===== src/rtl/text_writer_pkg.sv =====
// Shared types and character constants for the text-mode writer.
package text_writer_pkg;

  typedef enum logic [2:0] {
    IDLE,
    PUT,
    SCROLL_RD,
    SCROLL_WR,
    FILL
  } state_e;

  typedef enum logic [2:0] {
    OP_NOP,
    OP_ADV,
    OP_NL,
    OP_CR,
    OP_BS,
    OP_TAB,
    OP_HOME
  } cursor_op_e;

  localparam logic [7:0] CHR_BS  = 8'h08;
  localparam logic [7:0] CHR_TAB = 8'h09;
  localparam logic [7:0] CHR_LF  = 8'h0A;
  localparam logic [7:0] CHR_FF  = 8'h0C;
  localparam logic [7:0] CHR_CR  = 8'h0D;

  localparam logic [7:0] CHR_PRINT_LO = 8'h20;
  localparam logic [7:0] CHR_PRINT_HI = 8'h7E;

  function automatic logic is_printable(input logic [7:0] c);
    return (c >= CHR_PRINT_LO) && (c <= CHR_PRINT_HI);
  endfunction

endpackage


===== src/rtl/text_writer_cursor.sv =====
// Cursor position register: applies one cursor operation per cycle and
// flags when a newline would run off the bottom row (row is then held).
module text_writer_cursor
  import text_writer_pkg::*;
#(
  parameter int unsigned P_cols = 32,
  parameter int unsigned P_rows = 32
) (
  input  logic                       clock,
  input  logic                       rst_n,
  input  cursor_op_e                 op,
  output logic [$clog2(P_cols)-1:0]  col,
  output logic [$clog2(P_rows)-1:0]  row,
  output logic                       scroll_req
);

  localparam int unsigned CW = $clog2(P_cols);
  localparam int unsigned RW = $clog2(P_rows);

  logic [CW-1:0] col_nx;
  logic [RW-1:0] row_nx;
  logic [31:0]   tab_nx;
  logic          newline;
  logic          last_row;

  always_comb begin
    col_nx     = col;
    row_nx     = row;
    newline    = 1'b0;
    scroll_req = 1'b0;
    last_row   = (row == RW'(P_rows - 1));
    tab_nx     = (32'(col) | 32'd7) + 32'd1;
    case (op)
      OP_ADV: begin
        if (col == CW'(P_cols - 1)) begin
          col_nx  = '0;
          newline = 1'b1;
        end else begin
          col_nx = col + CW'(1);
        end
      end
      OP_NL:  newline = 1'b1;
      OP_CR:  col_nx = '0;
      OP_BS:  if (col != '0) col_nx = col - CW'(1);
      OP_TAB: begin
        if (tab_nx >= P_cols) begin
          col_nx  = '0;
          newline = 1'b1;
        end else begin
          col_nx = CW'(tab_nx);
        end
      end
      OP_HOME: begin
        col_nx = '0;
        row_nx = '0;
      end
      default: ;
    endcase
    if (newline) begin
      if (last_row) scroll_req = 1'b1;
      else          row_nx     = row + RW'(1);
    end
  end

  always_ff @(posedge clock or negedge rst_n) begin
    if (!rst_n) begin
      col <= '0;
      row <= '0;
    end else begin
      col <= col_nx;
      row <= row_nx;
    end
  end

endmodule


===== src/rtl/text_writer.sv =====
// Character-stream writer into the text-mode buffer: cursor, control codes,
// hardware scroll and clear. Define TEXT_WRITER_TAB_EN to honour 0x09 as tab.
module text_writer
  import text_writer_pkg::*;
#(
  parameter int unsigned            P_addr_bits = 16,
  parameter logic [P_addr_bits-1:0] P_base      = 16'h6000,
  parameter int unsigned            P_cols      = 32,
  parameter int unsigned            P_rows      = 32,
  parameter logic [7:0]             P_blank     = 8'h20
) (
  input  logic                       I_clock,
  input  logic                       I_reset,
  input  logic [7:0]                 I_char_data,
  input  logic                       I_char_valid,
  output logic                       O_char_ready,
  output logic [P_addr_bits-1:0]     O_mem_addr,
  output logic                       O_mem_rden,
  output logic                       O_mem_wren,
  output logic [7:0]                 O_mem_data,
  input  logic [7:0]                 I_mem_data,
  output logic                       O_busy,
  output logic [$clog2(P_cols)-1:0]  O_cursor_col,
  output logic [$clog2(P_rows)-1:0]  O_cursor_row
);

  localparam int unsigned NW = $clog2(P_rows * P_cols);
  localparam logic [NW-1:0] SCROLL_LAST    = NW'((P_rows - 1) * P_cols - 1);
  localparam logic [NW-1:0] LAST_ROW_FIRST = NW'((P_rows - 1) * P_cols);
  localparam logic [NW-1:0] CELL_LAST      = NW'(P_rows * P_cols - 1);

  state_e      state;
  logic [NW-1:0] cnt;
  logic [7:0]  data_q;
  logic        scroll_pend;
  logic        take;
  logic        scroll_req;
  cursor_op_e  op;

  function automatic logic [P_addr_bits-1:0] cell_addr(input logic [NW-1:0] n);
    return P_base + P_addr_bits'(n);
  endfunction

  // Scroll copy data is not registered: the read result feeds the write port directly.
  assign O_mem_data = (state == SCROLL_WR) ? I_mem_data : data_q;

  always_comb begin
    take = I_char_valid && O_char_ready;
    op   = OP_NOP;
    if (take) begin
      if (is_printable(I_char_data)) begin
        op = OP_ADV;
      end else begin
        case (I_char_data)
          CHR_CR:  op = OP_CR;
          CHR_LF:  op = OP_NL;
          CHR_BS:  op = OP_BS;
          CHR_FF:  op = OP_HOME;
`ifdef TEXT_WRITER_TAB_EN
          CHR_TAB: op = OP_TAB;
`endif
          default: op = OP_NOP;
        endcase
      end
    end
  end

  text_writer_cursor #(
    .P_cols(P_cols),
    .P_rows(P_rows)
  ) u_cursor (
    .clock      (I_clock),
    .rst_n      (I_reset),
    .op         (op),
    .col        (O_cursor_col),
    .row        (O_cursor_row),
    .scroll_req (scroll_req)
  );

  always_ff @(posedge I_clock or negedge I_reset) begin
    if (!I_reset) begin
      state        <= IDLE;
      cnt          <= '0;
      data_q       <= '0;
      scroll_pend  <= 1'b0;
      O_char_ready <= 1'b0;
      O_mem_addr   <= '0;
      O_mem_rden   <= 1'b0;
      O_mem_wren   <= 1'b0;
      O_busy       <= 1'b0;
    end else begin
      case (state)
        IDLE: begin
          O_char_ready <= 1'b1;
          if (take) begin
            if (op == OP_ADV) begin
              state        <= PUT;
              O_char_ready <= 1'b0;
              O_mem_wren   <= 1'b1;
              O_mem_addr   <= P_base + P_addr_bits'({O_cursor_row, O_cursor_col});
              data_q       <= I_char_data;
              scroll_pend  <= scroll_req;
            end else if (scroll_req) begin
              state        <= SCROLL_RD;
              O_char_ready <= 1'b0;
              O_busy       <= 1'b1;
              O_mem_rden   <= 1'b1;
              O_mem_addr   <= cell_addr(NW'(P_cols));
              cnt          <= '0;
            end else if (op == OP_HOME) begin
              state        <= FILL;
              O_char_ready <= 1'b0;
              O_busy       <= 1'b1;
              O_mem_wren   <= 1'b1;
              O_mem_addr   <= cell_addr('0);
              data_q       <= P_blank;
              cnt          <= '0;
            end
          end
        end
        PUT: begin
          O_mem_wren  <= 1'b0;
          scroll_pend <= 1'b0;
          if (scroll_pend) begin
            state      <= SCROLL_RD;
            O_busy     <= 1'b1;
            O_mem_rden <= 1'b1;
            O_mem_addr <= cell_addr(NW'(P_cols));
            cnt        <= '0;
          end else begin
            state        <= IDLE;
            O_char_ready <= 1'b1;
          end
        end
        SCROLL_RD: begin
          state      <= SCROLL_WR;
          O_mem_rden <= 1'b0;
          O_mem_wren <= 1'b1;
          O_mem_addr <= cell_addr(cnt);
        end
        SCROLL_WR: begin
          O_mem_wren <= 1'b0;
          if (cnt == SCROLL_LAST) begin
            state      <= FILL;
            O_mem_wren <= 1'b1;
            O_mem_addr <= cell_addr(LAST_ROW_FIRST);
            data_q     <= P_blank;
            cnt        <= LAST_ROW_FIRST;
          end else begin
            state      <= SCROLL_RD;
            O_mem_rden <= 1'b1;
            O_mem_addr <= cell_addr(cnt + NW'(P_cols + 1));
            cnt        <= cnt + NW'(1);
          end
        end
        FILL: begin
          if (cnt == CELL_LAST) begin
            state        <= IDLE;
            O_mem_wren   <= 1'b0;
            O_busy       <= 1'b0;
            O_char_ready <= 1'b1;
          end else begin
            O_mem_addr <= cell_addr(cnt + NW'(1));
            cnt        <= cnt + NW'(1);
          end
        end
        default: state <= IDLE;
      endcase
    end
  end

endmodule


===== config.mk =====
export PLATFORM = ihp-sg13g2
export DESIGN_NAME = text_writer
export DESIGN_NICKNAME = d
export VERILOG_FILES = /design/src/rtl/text_writer_pkg.sv /design/src/rtl/text_writer_cursor.sv /design/src/rtl/text_writer.sv
export SDC_FILE = /design/constraint.sdc
export NUM_CORES = 1
export LEC_CHECK = 0
export BUFFER_PORTS_ARGS = -buffer_cell sg13g2_buf_2
export CELL_PAD_IN_SITES_DETAIL_PLACEMENT = 1
export CELL_PAD_IN_SITES_GLOBAL_PLACEMENT = 2
export CORE_MARGIN = 30
export CORE_UTILIZATION = 37
export DETAILED_ROUTE_END_ITERATION = 10
export PLACE_DENSITY = 0.84
export SYNTH_ARGS = -nofsm -noshare
export SYNTH_HDL_FRONTEND = slang
export SYNTH_SLANG_ARGS = --single-unit

===== constraint.sdc =====
create_clock -name I_clock -period 1.8 [get_ports I_clock]
set_input_delay 0.36 -clock I_clock [delete_from_list [all_inputs] [get_ports I_clock]]
set_output_delay 0.36 -clock I_clock [all_outputs]
set_load 0.01 [all_outputs]

==> impl_metrics.env, run 1 <==
export IMPL_yosysTopAreaCell="dfrbpq_1"
export IMPL_grt_pass1_wl_um=24670
export IMPL_dieArea_mm2=0.03591
export IMPL_min_from="O_mem_rden"
export IMPL_grt_busiest_layer="Metal2"
export IMPL_avgSynthCellArea_um2=13.85
export IMPL_via_per_inst=6.663
export IMPL_core_mm2=0.01659
export IMPL_fmax_mhz=583.8
export IMPL_utilization_pct=40.51
export IMPL_hp_class="reg2reg"
export IMPL_die_x_um=189.5
export IMPL_clk_path_buf_depth=2
export IMPL_reg2reg_slack_ns=0.09
export IMPL_p_leak_nw=587.4
export IMPL_synth_most_common_cell="dfrbpq_1"
export IMPL_hpwl_um=13130
export IMPL_grtUsageTotal_pct=5.981
export IMPL_fin_worst_skew_ns=0.007337
export IMPL_taps=0
export IMPL_cts_tree="done"
export IMPL_rsz0062_at_grt="false"
export IMPL_grt_overflow_total=0
export IMPL_area_delta_synth_final_pct=8.333
export IMPL_row_count=34
export IMPL_drt_pass1_iter_count=4
export IMPL_tightest_slew_ns=0.4141
export IMPL_drt_iter0_markers=225
export IMPL_cp_max_fo=8
export IMPL_clkTransAtPathRegs_ns=0.05
export IMPL_fin_crit_sh_pct=95.16
export IMPL_cpPeakStageDelay_ns=0.32
export IMPL_fanout_violations=0
export IMPL_r2r_cells=6
export IMPL_synth_seq_cells=46
export IMPL_max_slew_margin_pct=83.48
export IMPL_cts_setup_buffers=0
export IMPL_antenna_found_initial=0
export IMPL_pin_count=57
export IMPL_hold_depth=2
export IMPL_total_power_mw=3.467
export IMPL_yosys_area_top_type_share_pct=36.32
export IMPL_synth_flop_cell="dfrbpq_1"
export IMPL_p_per_area_mw_per_mm2=515.7
export IMPL_status="completed"
export IMPL_drc_errors=0
export IMPL_end_kind="flop"
export IMPL_worstSkewPairLatency_ns=0.24
export IMPL_grt_pass1_vias=3486
export IMPL_clkSinkCount=46
export IMPL_peakVddDrop_mv=2.944
export IMPL_numCtsBuffers=9
export IMPL_synthTopCellsByCount="dfrbpq_1 (46), a21oi_1 (43), o21ai_1 (39)"
export IMPL_path_class="reg2reg"
export IMPL_timing_rr_end="O_mem_addr[7]"
export IMPL_gp_congestion=0.4879
export IMPL_crit_required_ns=1.92
export IMPL_portBuffers=52
export IMPL_grtUsagemetal2_pct=16.38
export IMPL_synthTopCellsByArea="dfrbpq_1 (36%), a21oi_1 (6.3%), o21ai_1 (5.7%)"
export IMPL_synth_warnings=1
export IMPL_root_buffer="buf_4"
export IMPL_antennaDiodeCount=0
export IMPL_drive_above_1_share_pct=13.73
export IMPL_start_util_pct=37.39
export IMPL_cp_top_family="simple AND/OR/NAND/NOR gates"
export IMPL_holdBufCountCts=0
export IMPL_worstPathArrival_ns=1.83
export IMPL_vias=3445
export IMPL_yosysSeqAreaShare_pct=36.32
export IMPL_crit_slowest_cell="nor4_1"
export IMPL_setup_viol=0
export IMPL_metal3_usage_pct=8.436
export IMPL_htreeDepth=3
export IMPL_nNetsFinal=536
export IMPL_grt_max_degree=9
export IMPL_syn_area_mm2=0.006205
export IMPL_syn_inst=448
export IMPL_wl_um=16240
export IMPL_use_metal4_pct=0
export IMPL_r2r_start="O_char_ready"
export IMPL_crit_buf_inv=1
export IMPL_fin_cells=517
export IMPL_wire_per_inst_um=31.42
export IMPL_hold_viol=0
export IMPL_cts_resized=0
export IMPL_path_cells="nand3b_1, or2_1, nor4_1, a221oi_1, buf_2, mux2_1"
export IMPL_final_min_clock_period_ns=1.713
export IMPL_placed_cells=506
export IMPL_cap_violations=0
export IMPL_ant_nets=0
export IMPL_timing_final_max_slew_violations=0
export IMPL_dieHeight_um=189.5
export IMPL_synth_cell_types=33
export IMPL_critPathLaunchType="flop"
export IMPL_whs_endpoint="O_mem_rden"
==> cells in the final DEF (no fill, tap or decap), drive strengths merged, types with 4 or more instances in the layout <==
cell and instances:
buf 119, dfrbpq 46, a21oi 44, o21ai 39
nor2 33, nand2 26, inv 24, nand3 22
a22oi 20, a21o 16, mux2 16, nand2b 15
nor3 15, and2 14, nand4 13, a221oi 10
or2 9, and3 7, nor4 6, nand3b 5
nor2b 4, tielo 4
==> cell type report <==
type / count / area (um^2)
flip-flops and latches: 46 / 2253
clock inverters: 2 / 10.89
tie cells: 4 / 29.03
fillers: 1263 / 9872
repair buffers: 110 / 901.8
inverters: 22 / 119.8
clock buffers: 9 / 130.6
multi-input cells: 324 / 3277
==> sequential cells by signal (all words and copies together), names as in the netlist <==
signal and count:
u_cursor.col 5, O_char_ready 1, O_mem_addr 11, cnt 10, O_busy 1, O_mem_wren 1, u_cursor.row 5, data_q 7
O_mem_rden 1, scroll_pend 1, state 3
==> worst max-delay path by stage <==
| stage | end | cells after the start | startpoint |
|---|---|---|---|
| after CTS | O_mem_addr[6] | 6 | O_char_ready |
| final | O_mem_addr[7] | 6 | O_char_ready |
| after global placement | O_mem_addr[6] | 7 | I_char_data[7] |
| after detailed placement | O_mem_addr[6] | 7 | I_char_data[7] |
| after global routing | O_mem_addr[7] | 6 | O_char_ready |
| after floorplan | O_mem_addr[1] | 8 | I_char_data[1] |
==> metrics by stage <==
stage	setup WS (ns)	cell area [um^2]	hold slack, ns	setup TNS [ns]
after CTS	0.1046	6722	0.3085	0
after global routing	0.006477	6722	0.3035	0
after floorplan	0.2943	6227	0.2622	0
after global placement	-0.03474	6581	0.2757	-0.1743
after detailed placement	-0.1002	6581	0.2931	-0.7688
final	0.08715	6722	0.3032	0
==> worst reg2reg max path, stage delays in order, from the launching register on <==
cell and delay, ns:
dfrbpq_1 0.21, nand3b_1 0.21, or2_1 0.21, nor4_1 0.32, a221oi_1 0.31, buf_2 0.19, mux2_1 0.15
==> power by group <==
group | switching [mW] | total [mW] | internal, mW
Sequential | 0.118 | 1.81 | 1.69
Combinational | 0.716 | 1.22 | 0.503
Clock | 0.248 | 0.436 | 0.188
==> cells by family after synthesis <==
kind of cell | after synthesis | share of synthesized area, %
compound gates | 129 | 21.34
xor+xnor | 3 | 0.7018
buf+inv | 77 | 10.76
flops | 46 | 36.32
mux | 16 | 4.679
other cells | 1 | 0.1170
simple gates | 176 | 26.09
==> metal layers <==
layer / up-vias / routed length [um]
Metal1: 1747 / -
Metal2: 1629 / 9520
Metal3: 69 / 6429
Metal4: 0 / 294
Metal5: - / 0
(Power assumes the default switching activity.)
==> inputs of run 2 (changes only) <==
- CORE_ASPECT_RATIO: default -> 1.5
==> impl_metrics.env, run 2 (synthesis results as in run 1) <==
export IMPL_path_class="in2reg"
export IMPL_fmax_mhz=600.1
export IMPL_end_kind="flop"
export IMPL_hold_viol=0
export IMPL_utilization_pct=41.88
export IMPL_grt_pass1_wl_um=24650
export IMPL_crit_slowest_cell="a221oi_1"
export IMPL_fin_crit_sh_pct=92.58
export IMPL_root_buffer="buf_8"
export IMPL_min_from="data_q[4]"
export IMPL_p_per_area_mw_per_mm2=543.3
export IMPL_area_delta_synth_final_pct=9.941
export IMPL_rsz0062_at_grt="false"
export IMPL_crit_start="I_char_data[3]"
export IMPL_critPathLaunchType="input port"
export IMPL_grt_pass1_vias=3459
export IMPL_setup_viol=0
export IMPL_hp_class="reg2reg"
export IMPL_dieArea_mm2=0.03623
export IMPL_r2r_start="u_cursor.row[1]"
export IMPL_cp_top_family="compound AO/OA/AOI/OAI gates"
export IMPL_core_mm2=0.01629
export IMPL_crit_buf_inv=3
export IMPL_cpPeakStageDelay_ns=0.30
export IMPL_max_slew_margin_pct=85.30
export IMPL_grt_overflow_total=0
export IMPL_wire_per_inst_um=32.21
export IMPL_pin_count=57
export IMPL_wl_metal2_um=9277
export IMPL_final_cell_mix="buf_2 (59), dfrbpq_1 (46), buf_1 (46), a21oi_1 (43), o21ai_1 (39)"
export IMPL_via_per_inst=7.019
export IMPL_hpwl_um=13520
export IMPL_path_cells="buf_2, nand3_1, o21ai_1, nand2_2, a221oi_1, buf_8, buf_2, mux2_1"
export IMPL_drt_pass1_iter_count=4
export IMPL_nNetsFinal=533
export IMPL_cpMostUsedCell="buf_2"
export IMPL_status="completed"
export IMPL_worstPathArrival_ns=1.72
export IMPL_design_area_mm2=0.006822
export IMPL_peakVddDrop_mv=6.402
export IMPL_wl_um=16560
export IMPL_dieHeight_um=218.6
export IMPL_grtUsageTotal_pct=6.062
export IMPL_crit_required_ns=1.86
export IMPL_die_x_um=165.7
export IMPL_largest_reg_flops=11
export IMPL_drive_above_1_share_pct=14.79
export IMPL_gp_congestion=0.5284
export IMPL_placed_area_mm2=0.006581
export IMPL_cap_violations=0
export IMPL_start_util_pct=38.09
export IMPL_portBuffers=52
export IMPL_fanout_violations=0
export IMPL_clkTransAtPathRegs_ns=0.03
export IMPL_dr_wl_metal4_um=1116
export IMPL_clk_path_buf_depth=2
export IMPL_antenna_found_initial=0
export IMPL_cp_max_fo=8
export IMPL_layout_commonest_cell="buf_2"
export IMPL_drc_errors=0
export IMPL_tightest_slew_ns=0.3687
export IMPL_p_leak_nw=573.1
export IMPL_tns_ns=0
export IMPL_drt_iter0_markers=267
export IMPL_grt_max_degree=9
export IMPL_htreeDepth=3
export IMPL_worstSkewPairLatency_ns=0.18
export IMPL_ant_nets=0
export IMPL_vias=3608
export IMPL_fin_worst_skew_ns=0.005092
export IMPL_clkSinkCount=46
export IMPL_wl_metal3_um=6130
export IMPL_row_count=41
export IMPL_numCtsBuffers=9
export IMPL_cts_tree="done"
export IMPL_timing_final_max_slew_violations=0
export IMPL_antennaDiodeCount=0
export IMPL_top_register="O_mem_addr"
export IMPL_final_min_clock_period_ns=1.666
export IMPL_largestRegisters="O_mem_addr (11), cnt (10), data_q (7)"
export IMPL_taps=0
run 2: changes by cell type in the layout (fill, tap and decap cells not counted), sizes merged:
cell	previous run	this run
buf	119	116
run 2: worst paths after layout:
kind	to	slack [ns]	cells after the start
max	O_mem_addr[6]	0.13	8
min	data_q[4]	0.28	2
max reg2reg	O_mem_addr[6]	0.21	7
min reg2reg	data_q[4]	0.28	2
max in group asynchronous	O_mem_addr[0]	0.95	3
min in group asynchronous	O_mem_addr[6]	0.46	1
run 2: cell type report:
class                   count  area (um^2)
fillers                  1192         9469
multi-input cells         324         3280
flip-flops and latches     46         2253
repair buffers            107        916.3
clock buffers               9        212.3
inverters                  22        119.8
tie cells                   4        29.03
clock inverters             2        10.89
run 2: what timing repair did:
| item | CTS | global route |
|---|---|---|
| hold buffers | 0 | 0 |
| setup endpoints to repair | 0 | 5 |
| setup buffers | 0 | 2 |
| resized for setup | 0 | 1 |
run 2: routing by layer:
layer   vias up  GRT usage, %  part of all wire [%]
Metal5        -             0                  0.20
Metal4        2        0.4791                   6.7
Metal3      144         7.702                    37
Metal2     1720         17.30                    56
Metal1     1742             -                     -
run 2: through the flow:
stage | power, mW | instances | setup WS, ns | hold WS (ns)
global route | 3.922 | 514 | 0.005373 | 0.3041
CTS | 3.730 | 512 | 0.1088 | 0.2860
detailed placement | 3.080 | 501 | -0.04946 | 0.2780
finish | 3.706 | 514 | 0.1336 | 0.2846
floorplan | 2.649 | 451 | 0.2943 | 0.2622
global placement | 3.050 | 501 | -0.02749 | 0.2778
run 2: where the power goes:
| group | total (mW) | switching, mW | internal, mW |
|---|---|---|---|
| clock | 0.637 | 0.266 | 0.371 |
| sequential | 1.82 | 0.116 | 1.70 |
| combinational | 1.25 | 0.725 | 0.529 |
run 2: tightest hold or removal path: stages (launching register included):
cell	delay, ns
dfrbpq_1	0.17
nand2_1	0.04
o21ai_1	0.04
